`config.mk`:
```
export PLATFORM = ihp-sg13g2
export DESIGN_NAME = bcd_sub4_serial_flat
export DESIGN_NICKNAME = d
export VERILOG_FILES = /design/src/rtl/bcd_pkg.sv /design/src/rtl/bcd_sub4_serial_if.sv /design/src/rtl/bcd_digit_sub.sv /design/src/rtl/bcd_sub4_serial.sv /design/src/flat_wrapper.sv
export SDC_FILE = /design/constraint.sdc
export NUM_CORES = 1
export LEC_CHECK = 0
export BUFFER_PORTS_ARGS = -buffer_cell sg13g2_buf_2
export CAP_MARGIN = 20
export CELL_PAD_IN_SITES_DETAIL_PLACEMENT = 1
export CELL_PAD_IN_SITES_GLOBAL_PLACEMENT = 1
export CORE_MARGIN = 25
export CORE_UTILIZATION = 47
export CTS_CLUSTER_SIZE = 4
export DETAILED_ROUTE_END_ITERATION = 10
export GPL_TIMING_DRIVEN = 0
export PLACE_DENSITY = 0.85
export SYNTH_ARGS = -nofsm -noshare
export SYNTH_HDL_FRONTEND = slang
export SYNTH_SLANG_ARGS = --single-unit
```
`constraint.sdc`:
```
create_clock -name clk -period 1.6 [get_ports clk]
set_input_delay 0.4 -clock clk [delete_from_list [all_inputs] [get_ports clk]]
set_output_delay 0.4 -clock clk [all_outputs]
set_load 0.01 [all_outputs]
```
`src/rtl/bcd_pkg.sv`:
```
// Shared constants, state encoding and helpers for the serial BCD subtractor.
package bcd_pkg;

  localparam int unsigned DIGITS  = 4;
  localparam int unsigned DIGIT_W = 4;
  localparam int unsigned WORD_W  = DIGITS * DIGIT_W;
  localparam int unsigned IDX_W   = 3;

  typedef enum logic [1:0] {
    IDLE,
    CALC,
    DONE
  } state_t;

  // True when any packed nibble is not a legal BCD digit.
  function automatic logic has_invalid(input logic [WORD_W-1:0] v);
    logic r;
    r = 1'b0;
    for (int i = 0; i < DIGITS; i++) begin
      if (v[i*DIGIT_W +: DIGIT_W] > 4'd9) r = 1'b1;
    end
    return r;
  endfunction

endpackage

```
`src/rtl/bcd_sub4_serial_if.sv`:
```
// Request/result bundle for the serial BCD subtractor.
interface bcd_sub4_serial_if;
  import bcd_pkg::*;

  logic              start;
  logic [WORD_W-1:0] a;
  logic [WORD_W-1:0] b;
  logic              bin;
  logic              busy;
  logic              done;
  logic [WORD_W-1:0] diff;
  logic              bout;
  logic              err;

  modport master (
    output start, a, b, bin,
    input  busy, done, diff, bout, err
  );

  modport slave (
    input  start, a, b, bin,
    output busy, done, diff, bout, err
  );

endinterface

```
`src/rtl/bcd_digit_sub.sv`:
```
// Single-digit BCD subtract with borrow: t = a - b - bin, wrapped by +10 when negative.
module bcd_digit_sub
  import bcd_pkg::*;
(
  input  logic [DIGIT_W-1:0] a,
  input  logic [DIGIT_W-1:0] b,
  input  logic               bin,
  output logic [DIGIT_W-1:0] digit,
  output logic               bout
);

  logic signed [DIGIT_W:0] t;

  // Signed 5-bit difference, then ten's-complement correction on underflow.
  always_comb begin
    t = $signed({1'b0, a}) - $signed({1'b0, b}) - $signed({{DIGIT_W{1'b0}}, bin});
    if (t[DIGIT_W]) begin
      digit = t[DIGIT_W-1:0] + 4'd10;
      bout  = 1'b1;
    end else begin
      digit = t[DIGIT_W-1:0];
      bout  = 1'b0;
    end
  end

endmodule

```
`src/rtl/bcd_sub4_serial.sv`:
```
// Four-digit packed-BCD subtractor, one digit per cycle through a shared digit slice.
module bcd_sub4_serial
  import bcd_pkg::*;
(
  input logic               clk,
  input logic               rst_n,
  bcd_sub4_serial_if.slave  bus
);

  // CALC runs index 0..3 over the digits, then one commit step at index 4
  // so the result lands on diff exactly five edges after accept.
  localparam logic [IDX_W-1:0] CommitIdx = IDX_W'(DIGITS);

  state_t             state_q;
  logic [IDX_W-1:0]   idx_q;
  logic [WORD_W-1:0]  a_q;
  logic [WORD_W-1:0]  b_q;
  logic [WORD_W-1:0]  res_q;
  logic               borrow_q;
  logic               busy_q;
  logic               done_q;
  logic [WORD_W-1:0]  diff_q;
  logic               bout_q;
  logic               err_q;

  logic [DIGIT_W-1:0] dig;
  logic               dig_bout;

  bcd_digit_sub u_digit (
    .a     (a_q[DIGIT_W-1:0]),
    .b     (b_q[DIGIT_W-1:0]),
    .bin   (borrow_q),
    .digit (dig),
    .bout  (dig_bout)
  );

  // Control FSM with registered outputs; operands shift right so the slice
  // always sees the current digit in the low nibble.
  always_ff @(posedge clk or negedge rst_n) begin
    if (!rst_n) begin
      state_q  <= IDLE;
      idx_q    <= '0;
      a_q      <= '0;
      b_q      <= '0;
      res_q    <= '0;
      borrow_q <= 1'b0;
      busy_q   <= 1'b0;
      done_q   <= 1'b0;
      diff_q   <= '0;
      bout_q   <= 1'b0;
      err_q    <= 1'b0;
    end else begin
      unique case (state_q)
        IDLE: begin
          done_q <= 1'b0;
          if (bus.start) begin
            a_q      <= bus.a;
            b_q      <= bus.b;
            borrow_q <= bus.bin;
            idx_q    <= '0;
            err_q    <= has_invalid(bus.a) | has_invalid(bus.b);
            busy_q   <= 1'b1;
            state_q  <= CALC;
          end
        end
        CALC: begin
          if (idx_q == CommitIdx) begin
            diff_q  <= err_q ? '0 : res_q;
            bout_q  <= err_q ? 1'b0 : borrow_q;
            done_q  <= 1'b1;
            state_q <= DONE;
          end else begin
            res_q    <= {dig, res_q[WORD_W-1:DIGIT_W]};
            a_q      <= {{DIGIT_W{1'b0}}, a_q[WORD_W-1:DIGIT_W]};
            b_q      <= {{DIGIT_W{1'b0}}, b_q[WORD_W-1:DIGIT_W]};
            borrow_q <= dig_bout;
            idx_q    <= idx_q + 1'b1;
          end
        end
        DONE: begin
          done_q  <= 1'b0;
          busy_q  <= 1'b0;
          state_q <= IDLE;
        end
        default: state_q <= IDLE;
      endcase
    end
  end

  assign bus.busy = busy_q;
  assign bus.done = done_q;
  assign bus.diff = diff_q;
  assign bus.bout = bout_q;
  assign bus.err  = err_q;

endmodule
```
`src/flat_wrapper.sv`:
```
// flat-port wrapper written by rule: the top's interface ports become plain ports
module bcd_sub4_serial_flat import bcd_pkg::*;
  (clk, rst_n, bus_start, bus_a, bus_b, bus_bin, bus_busy, bus_done, bus_diff, bus_bout, bus_err);
  bcd_sub4_serial_if bus_i ();
  input logic clk;
  input logic rst_n;
  input wire logic [$bits(bus_i.start)-1:0] bus_start;
  input wire logic [$bits(bus_i.a)-1:0] bus_a;
  input wire logic [$bits(bus_i.b)-1:0] bus_b;
  input wire logic [$bits(bus_i.bin)-1:0] bus_bin;
  output wire logic [$bits(bus_i.busy)-1:0] bus_busy;
  output wire logic [$bits(bus_i.done)-1:0] bus_done;
  output wire logic [$bits(bus_i.diff)-1:0] bus_diff;
  output wire logic [$bits(bus_i.bout)-1:0] bus_bout;
  output wire logic [$bits(bus_i.err)-1:0] bus_err;
  assign bus_i.start = bus_start;
  assign bus_i.a = bus_a;
  assign bus_i.b = bus_b;
  assign bus_i.bin = bus_bin;
  assign bus_busy = bus_i.busy;
  assign bus_done = bus_i.done;
  assign bus_diff = bus_i.diff;
  assign bus_bout = bus_i.bout;
  assign bus_err = bus_i.err;
  bcd_sub4_serial u_core (.clk(clk), .rst_n(rst_n), .bus(bus_i));
endmodule
```
# == Word level (Yosys, flattened, before mapping) ==
# Cells that the tools add are included.
# totals
output_inout_bits,20
in_bits,36
word_cells,78
regBits,74
# classes
n_bitwise,2
order_cmp,8
addsub,4
n_mux,35
n_reduce_logical,12
eq_ne,6
# op_table
op,n
$mux W16,5
$pmux W16 S2,2
$gt A4 B4 Y1 const B,8
$mux W1,18
$reduce_and A2 Y1,6
$mux W3,2
$pmux W1 S2,3
$pmux W3 S2,1
$reduce_bool A2 Y1,3
$sub A4 B4 Y5,1
$sub A5 B2 Y5,1
$add A4 B4 Y4 const B,1
$mux W2,2
$mux W4,1
$ne A2 B2 Y1 const B,2
$pmux W2 S2,1
$add A3 B1 Y3 const B,1
$eq A3 B3 Y1 const B,1
$reduce_and A3 Y1,1
$eq A2 B1 Y1 const B,1
$eq A2 B2 Y1 const B,1
$logic_not A2 Y1,1
$ne A2 B1 Y1 const B,1
$reduce_or A2 Y1,1
2 further kinds,2

# == Logic depth before layout (Yosys ltp) ==
# Gate-level depths: netlist of the first run.
# depth
ltp_word,8
depth_mapped,8
depth_no_buf,6

# == Hierarchy ==
# A second synthesis of the first run with hierarchy kept.
# unflattened
hier_cells,314
area_unflattened_um2,6437.5
# modules_own_cells
mod,cells_per_inst,area_per_inst_um2,instances,seq_area_each_um2
bcd_sub4_serial,267,5924.0,1,3625.2
bcd_digit_sub,47,513.5,1,0.0

# == Worst setup path before layout of the first run ==
# OpenSTA, ideal clock, no wires.
# synth_timing
path_type,register to register
startpoint,reg u_core.borrow_q
endpoint,reg u_core.res_q[14]
period_less_slack_ns,1.130
stages_incl_launch_ff,7
arrival_ns,1.004
n_path_buf,0
required_ns,1.475
slack_ns,0.470
setup_time_ns,0.125
path_cell_list,dfrbpq_1 nand2b_2 a21oi_2 a21oi_2 o21ai_1 mux2_1 nor3_2
# synth_between
elab_chain_len,3
# synth_lines
element,line,source
"start, declared",bcd_sub4_serial.sv:19,logic borrow_q;
"start signal, assigned",bcd_sub4_serial.sv:59,borrow_q <= bus.bin;
"start signal, assigned",bcd_sub4_serial.sv:76,borrow_q <= dig_bout;
$sub A5 B2 Y5 *,bcd_digit_sub.sv:16,"t = $signed({1'b0, a}) - $signed({1'b0, b}) - $signed({{DIGIT_W{1'b0}}, bin});"
$add A4 B4 Y4,bcd_digit_sub.sv:18,digit = t[DIGIT_W-1:0] + 4'd10;
$mux W4 *,bcd_digit_sub.sv:17,if (t[DIGIT_W]) begin
"end signal, assigned",bcd_sub4_serial.sv:73,"res_q <= {dig, res_q[WORD_W-1:DIGIT_W]};"
"end, declared",bcd_sub4_serial.sv:18,logic [WORD_W-1:0] res_q;
# Every way passes the cells marked *; elsewhere a longest branch is shown, timed or not.
# A chain may end at the register's enable or synchronous reset.

# == Worst setup path in the final report of the first run ==
# layout_timing
startpoint,reg u_core.state_q[0]
endpoint,reg u_core.b_q[4]
# layout_between
elab_chain_len,3
word_cells_on_any_way,7
classes_between,eq/ne (3); mux (1); reduce/logical (3)
# layout_lines
element,line,source
"start, declared",bcd_sub4_serial.sv:14,state_t state_q;
"start signal, assigned",bcd_sub4_serial.sv:41,state_q <= IDLE;
"start signal, assigned",bcd_sub4_serial.sv:63,state_q <= CALC;
"start signal, assigned",bcd_sub4_serial.sv:71,state_q <= DONE;
$eq A2 B1 Y1 / $logic_not A2 Y1 (equally long branches),bcd_sub4_serial.sv:53,unique case (state_q)
$ne A2 B2 Y1 (no line) / $reduce_bool A2 Y1 (equally long branches),--,
$reduce_and A3 Y1 (no line),--,
"end signal, assigned",bcd_sub4_serial.sv:58,b_q <= bus.b;
"end signal, assigned",bcd_sub4_serial.sv:75,"b_q <= {{DIGIT_W{1'b0}}, b_q[WORD_W-1:DIGIT_W]};"
"end, declared",bcd_sub4_serial.sv:17,logic [WORD_W-1:0] b_q;
# Parallel ways exist; a longest one is shown, timed or not.

==> results of run 1 <==
==> metrics by stage <==
| stage | hold WS (ns) | utilization (%) | setup TNS, ns |
|---|---|---|---|
| final | 0.2294 | 57.76 | 0 |
| after global routing | 0.2099 | 57.76 | 0 |
| after CTS | 0.2200 | 57.71 | 0 |
| after detailed placement | 0.2753 | 54.52 | -1.209 |
| after global placement | 0.2705 | 52.88 | 0 |
| after floorplan | 0.2718 | - | 0 |
==> flip-flops by register name (all words and copies together), names as in the netlist <==
| name | cells |
|---|---|
| u_core.bus.done | 1 |
| u_core.res_q | 16 |
| u_core.bus.err | 1 |
| u_core.a_q | 16 |
| u_core.idx_q | 3 |
| u_core.state_q | 2 |
| u_core.bus.bout | 1 |
| u_core.bus.diff | 16 |
| u_core.b_q | 16 |
| u_core.bus.busy | 1 |
| u_core.borrow_q | 1 |
==> tightest hold or removal path: stages <==
cell and delay [ns]:
buf_2 0.06, nand2_1 0.03, o21ai_1 0.04
==> cell type report <==
cell class	instances	area, um2
Timing Repair Buffer	85	723.9
Clock inverter	6	32.66
Multi-Input combinational cell	241	2716
Clock buffer	17	391.9
Fill cell	849	5634
Buffer	17	174.2
Sequential cell	74	3625
Inverter	7	38.10
==> cell families after synthesis <==
| kind of cell | after synthesis | share of synthesized area, % |
|---|---|---|
| xor+xnor | 4 | 0.8860 |
| simple gates | 108 | 13.59 |
| compound gates | 67 | 9.799 |
| mux | 62 | 17.17 |
| flops | 74 | 55.32 |
| buf+inv | 24 | 3.239 |
==> where the power goes <==
part | internal (uW) | switching (uW) | total (uW)
Sequential | 3660 | 351 | 4020
Clock | 765 | 507 | 1270
Combinational | 1530 | 1390 | 2910
==> repair_timing <==
| item | CTS | global route |
|---|---|---|
| cloned | 0 | 0 |
| resized for setup | 1 | 3 |
| hold buffers | 0 | 0 |
| setup endpoints to repair | 8 | 20 |
==> worst max path at each step <==
stage / from / end / slack, ns / cells past startpoint
3_3_place_gp: rst_n / u_core.bus.diff[2] / 0.03 / 1
6_report: u_core.state_q[0] / u_core.b_q[4] / 0.14 / 8
5_1_grt: u_core.state_q[0] / u_core.b_q[4] / 0.02 / 8
4_1_cts: u_core.state_q[0] / u_core.b_q[4] / 0.04 / 8
2_1_floorplan: u_core.borrow_q / u_core.res_q[14] / 0.47 / 6
3_5_place_dp: bus_start / u_core.b_q[4] / -0.16 / 8
==> cells in the mapped netlist (all sizes together) <==
cell type and n:
a21o 2, a21oi 8, a221oi 2, a22oi 3
and4 2, buf 17, dfrbpq 74, inv 7
mux2 62, nand2 63, nand2b 9, nand3 5
nand3b 1, nand4 3, nor2 13, nor2b 8
nor3 1, nor4 1, o21ai 52, or2 2
xnor2 3, xor2 1
==> per-layer routing <==
layer	global-route usage (%)	part of all wire, %	up-vias
Metal1	-	-	1447
Metal2	18.14	58	1325
Metal3	9.986	42	24
Metal4	0	0.52	0
Metal5	0	0	-
==> results.json, run 1 <==
{
  "core_um2": 13340,
  "grt_pass1_wl_um": 21580,
  "rows": 30,
  "nets": 479,
  "max_freq_mhz": 683.7,
  "path_class": "reg2reg",
  "viasPerCell": 6.255,
  "clockBufferDepth": 2,
  "cts_buffers": 17,
  "yosysUniqueCellTypes": 28,
  "syn_area_um2": 6554,
  "slowest_stage": "dfrbpq_1",
  "clockRootBuffer": "buf_4",
  "fin_ws_ns": 0.1373,
  "dpl_worst_slack_ns": -0.1557,
  "wl_metal2_um": 7911,
  "finalWirelength_um": 13680,
  "fin_area_um2": 7702,
  "leakage_uw": 0.3579,
  "finalClockSkew_ns": 0.005112,
  "total_power_uw": 8202,
  "crit_top_cell": "buf_2",
  "areaGrowthSynthToFinish_pct": 17.52,
  "peakVddDrop_mv": 10.94,
  "place_inst": 424,
  "finalCritPeriodShare_pct": 91.42,
  "clock_sinks": 74,
  "drv_fanout": 1,
  "nWellTaps": 0,
  "crit_fanout": 8,
  "fp.dieH_um": 168.1,
  "path_clk_slew_ns": 0.03,
  "dp_hpwl_um": 10680,
  "path_delay_family": "buffers and inverters",
  "most-common-layout-cells": "74 x dfrbpq_1, 69 x buf_2, 63 x nand2_1, 62 x mux2_1, 52 x o21ai_1",
  "synthesis.nets": 375,
  "postCtsSetupBuffers": 0,
  "regToRegStartpoint": "u_core.state_q[0]",
  "insertion_delay_ns": 0.34,
  "crit_arrival_ns": 1.68,
  "crit_path_cell_trace": "nor2b_2 -> o21ai_1 -> o21ai_1 -> buf_2 -> buf_2 -> buf_8 -> buf_2 -> mux2_1",
  "io_buffer_count": 55,
  "gp_congestion": 0.5396,
  "htreeDepth": 4,
  "antenna_cells": 0,
  "synth_top_area_share_pct": 55.32,
  "final_common_cell": "dfrbpq_1",
  "synth_largest_area_cell": "dfrbpq_1",
  "grt_overflow": 0,
  "drv_cap": 0,
  "holdPathEnd": "u_core.b_q[12]",
  "drv_slew": 0,
  "wl_per_cell_um": 30.60,
  "cp.buffers_inverters": 4,
  "synthCells": 339,
  "violations": "max-fanout violations",
  "grt_pass1_vias": 3021,
  "yosys-top-cells-area": "dfrbpq_1 55%, mux2_1 17%, o21ai_1 7.2%",
  "crit_path_end_kind": "register",
  "setup_viol_count_final": 0,
  "rsz0062_at_grt": "false",
  "hold_violations": 0,
  "synth_seq_area_share_pct": 55.32,
  "drive_gt1_share_pct": 21.48,
  "syn_area_per_cell_um2": 19.33,
  "fp.dieArea_um2": 28250,
  "grt_use_total_pct": 6.801,
  "first_pass_iters": 4,
  "initial_core_util_pct": 49.14,
  "place_area_um2": 7270,
  "ys_ff_latch": 74,
  "metal4_length_um": 71,
  "min_path_cells": 3,
  "die_width_um": 168.1,
  "worstMarginPinSlew_ns": 0.2740,
  "min_from": "bus_b[12]",
  "cts_tree": "built",
  "min_period_ns": 1.463,
  "ios": 56,
  "max_slew_margin_pct": 89.07,
  "rrSetupSlack_ns": 0.14,
  "p_per_area_nw_per_um2": 1065,
  "slowest_delay_ns": 0.21,
  "drt_iter0_drc": 210,
  "status": "finished with violations",
  "via_count": 2796,
  "synth-warning-count": 1,
  "layout.cells.non_filler": 447,
  "ant_nets": 0,
  "hp-class": "in2reg",
  "required_ns": 1.82,
  "start_kind": "register",
  "r2r_end": "u_core.b_q[4]",
  "grt_max_degree": 17,
  "antenna_found_initial": 0,
  "wl_metal3_um": 5695,
  "r2r_cells": 8,
  "drc": 0
}
(Power assumes the default switching activity.)
==> run 2: changes to the inputs <==
Settings changed: ABC_AREA set to 1, CORE_UTILIZATION 47 to 45, PLACE_DENSITY 0.85 to 0.84, RECOVER_POWER set to 50.
==> run 2 against run 1 <==
The run still ends with max-fanout violations unresolved. Highest routed layer is now Metal5. Critical path depth grew 4. Clock skew rose by 0.00092 ns. Largest cell class unchanged. Routed wire length decreased by 1.4%.
==> results.json, run 2 <==
{
  "synth-warning-count": 1,
  "peakVddDrop_mv": 20.04,
  "grt_pass1_wl_um": 21240,
  "syn_area_per_cell_um2": 16.60,
  "hold_violations": 0,
  "drv_fanout": 1,
  "crit_fanout": 8,
  "pwr-share-comb_pct": 32.5,
  "ys_ff_latch": 74,
  "max_slew_margin_pct": 89.86,
  "path_delay_family": "buffers and inverters",
  "viasPerCell": 5.875,
  "drt_iter0_drc": 121,
  "regToRegStartpoint": "u_core.state_q[0]",
  "path_clk_slew_ns": 0.03,
  "p_sw_share_pct": 29.89,
  "drv_cap": 0,
  "ant_nets": 0,
  "rsz0062_at_grt": "false",
  "initial_core_util_pct": 46.98,
  "antenna_found_initial": 0,
  "grt_use_total_pct": 6.725,
  "cts_tree": "built",
  "postCtsSetupBuffers": 0,
  "min_period_ns": 1.477,
  "clockRootBuffer": "buf_4",
  "cp_num_cells": 12,
  "first_pass_iters": 4,
  "hp-class": "in2reg",
  "rows": 30,
  "slowest_delay_ns": 0.21,
  "final_common_cell": "o21ai_1",
  "crit_path_end_kind": "register",
  "synthCells": 376,
  "min_path_cells": 3,
  "start_kind": "register",
  "grt_max_degree": 17,
  "status": "finished with violations",
  "required_ns": 1.80,
  "htreeDepth": 4,
  "final_util_pct": 55.67,
  "layout.cells.non_filler": 488,
  "r2r_end": "u_core.b_q[8]",
  "io_buffer_count": 55,
  "p_per_area_nw_per_um2": 1020,
  "slowest_stage": "dfrbpq_2",
  "setup_viol_count_final": 0,
  "wl_per_cell_um": 27.63,
  "leakage_uw": 0.3579,
  "path_class": "reg2reg",
  "synth_top_area_share_pct": 58.10,
  "ios": 56,
  "dpl_worst_slack_ns": -0.09540,
  "synth_seq_area_share_pct": 58.10,
  "antenna_cells": 0,
  "finalWirelength_um": 13480,
  "crit_arrival_ns": 1.67,
  "grt_pass1_vias": 3128,
  "cp.buffers_inverters": 8,
  "holdPathEnd": "u_core.a_q[12]",
  "power.switching_uw": 2255,
  "synthesis.nets": 412,
  "fp.dieH_um": 167.8,
  "p_int_uw": 5288,
  "finalClockSkew_ns": 0.006030,
  "crit_top_cell": "buf_2",
  "fp.dieArea_um2": 28140,
  "min_from": "bus_a[12]",
  "max_freq_mhz": 677.2,
  "violations": "max-fanout violations",
  "drive_gt1_share_pct": 18.03,
  "most-common-layout-cells": "76 x o21ai_1, 73 x dfrbpq_1, 57 x nand2_1, 55 x buf_2, 50 x buf_1",
  "worstMarginPinSlew_ns": 0.2542,
  "drc": 0,
  "cts_buffers": 17,
  "yosysUniqueCellTypes": 29,
  "gp_congestion": 0.4915,
  "via_count": 2867,
  "nets": 520,
  "yosys-top-cells-count": "76 x o21ai_1, 74 x dfrbpq_1, 57 x nand2_1",
  "clkPwrFrac_pct": 16.6,
  "r2r_cells": 12,
  "drv_slew": 0,
  "rrSetupSlack_ns": 0.12,
  "nWellTaps": 0,
  "crit_path_cell_trace": "inv_1 -> nor2_2 -> buf_4 -> buf_2 -> inv_8 -> nor2_2 -> nor2_1 -> buf_2 -> buf_1 -> buf_2 -> buf_2 -> o21ai_1",
  "core_um2": 13280,
  "die_width_um": 167.8,
  "power_frac_seq_pct": 50.9,
  "clock_sinks": 74,
  "areaGrowthSynthToFinish_pct": 18.49,
  "grt_overflow": 0,
  "fin_ws_ns": 0.1233,
  "clockBufferDepth": 2,
  "syn_area_um2": 6240,
  "insertion_delay_ns": 0.33,
  "dp_hpwl_um": 10720,
  "ys.flop_type": "dfrbpq_1",
  "yosys-top-cells-area": "dfrbpq_1 58%, o21ai_1 11%, nand2_1 6.6%",
  "finalCritPeriodShare_pct": 92.29,
  "synth.most_common_cell": "o21ai_1",
  "place_inst": 465,
  "synth_largest_area_cell": "dfrbpq_1",
  "whs_ns": 0.2386
}
[run 2: cell count changes in the layout (fill, tap and decap cells not counted), sizes merged, moves of 6 or more]
cell and change:
inv +36, a21oi +10, mux2 -61, nand3 +6, nand2b +7, o21ai +24
a21o +8, nor3 +9
[run 2: layout make-up]
class                   instances  area, um2
clock inverters                 6      32.66
inverters                      43      254.0
fillers                       915       5888
repair buffers                 89      727.6
flip-flops and latches         74       3627
multi-input cells             241       2188
clock buffers                  17      391.9
plain buffers                  18      172.4
[run 2: worst register-to-register path: stages (launching register included)]
cell      delay (ns)
dfrbpq_2        0.21
inv_1           0.05
nor2_2          0.05
buf_4           0.09
buf_2           0.14
inv_8           0.04
nor2_2          0.10
nor2_1          0.05
buf_2           0.09
buf_1           0.14
buf_2           0.13
buf_2           0.13
o21ai_1         0.12
[run 2: cell families after synthesis]
group                  count (synthesis)  synth area share, %
buffers and inverters                 61                6.833
AO/OA/AOI/OAI                        107                16.57
flip-flops                            74                58.10
XOR/XNOR                               6                1.396
multiplexers                           1               0.2908
AND/OR/NAND/NOR                      127                16.81
[run 2: worst max path at each step]
stage | start | to | slack (ns)
2_1_floorplan | bus_start | u_core.a_q[15] | 0.58
3_3_place_gp | rst_n | u_core.a_q[7] | 0.05
3_5_place_dp | u_core.state_q[0] | u_core.res_q[9] | -0.1
4_1_cts | u_core.state_q[0] | u_core.a_q[3] | 0.008
5_1_grt | u_core.state_q[0] | u_core.b_q[8] | 0.02
6_report | u_core.state_q[0] | u_core.b_q[8] | 0.12
[run 2: timing repair]
item	CTS	global route
endpoints found under the setup margin	43	42
gates resized for setup	2	7
hold buffers	0	0
pin swaps	0	0
endpoints found under the hold margin	0	0
[run 2: through the flow]
step | total power (uW) | setup TNS [ns] | area (um2)
global route | 8018 | 0 | 7394
finish | 7543 | 0 | 7394
global placement | 5994 | 0 | 6739
CTS | 7574 | 0 | 7414
floorplan | 5455 | 0 | 6240
detailed placement | 6279 | -1.232 | 6985
[run 2: layer usage]
| layer | up-vias | GRT usage, % | routed length, um |
|---|---|---|---|
| Metal5 | - | 0 | 115 |
| Metal2 | 1295 | 18.14 | 7799 |
| Metal1 | 1516 | - | - |
| Metal3 | 51 | 9.716 | 5285 |
| Metal4 | 5 | 0 | 281 |
[run 2: power by group through the flow]
stage	Combinational (uW)	Clock [uW]	Sequential, uW
after detailed placement	2420	0	3860
final	2450	1250	3840
after floorplan	1670	0	3780
after CTS	2450	1280	3840
after global routing	2760	1360	3900
after global placement	2160	0	3830
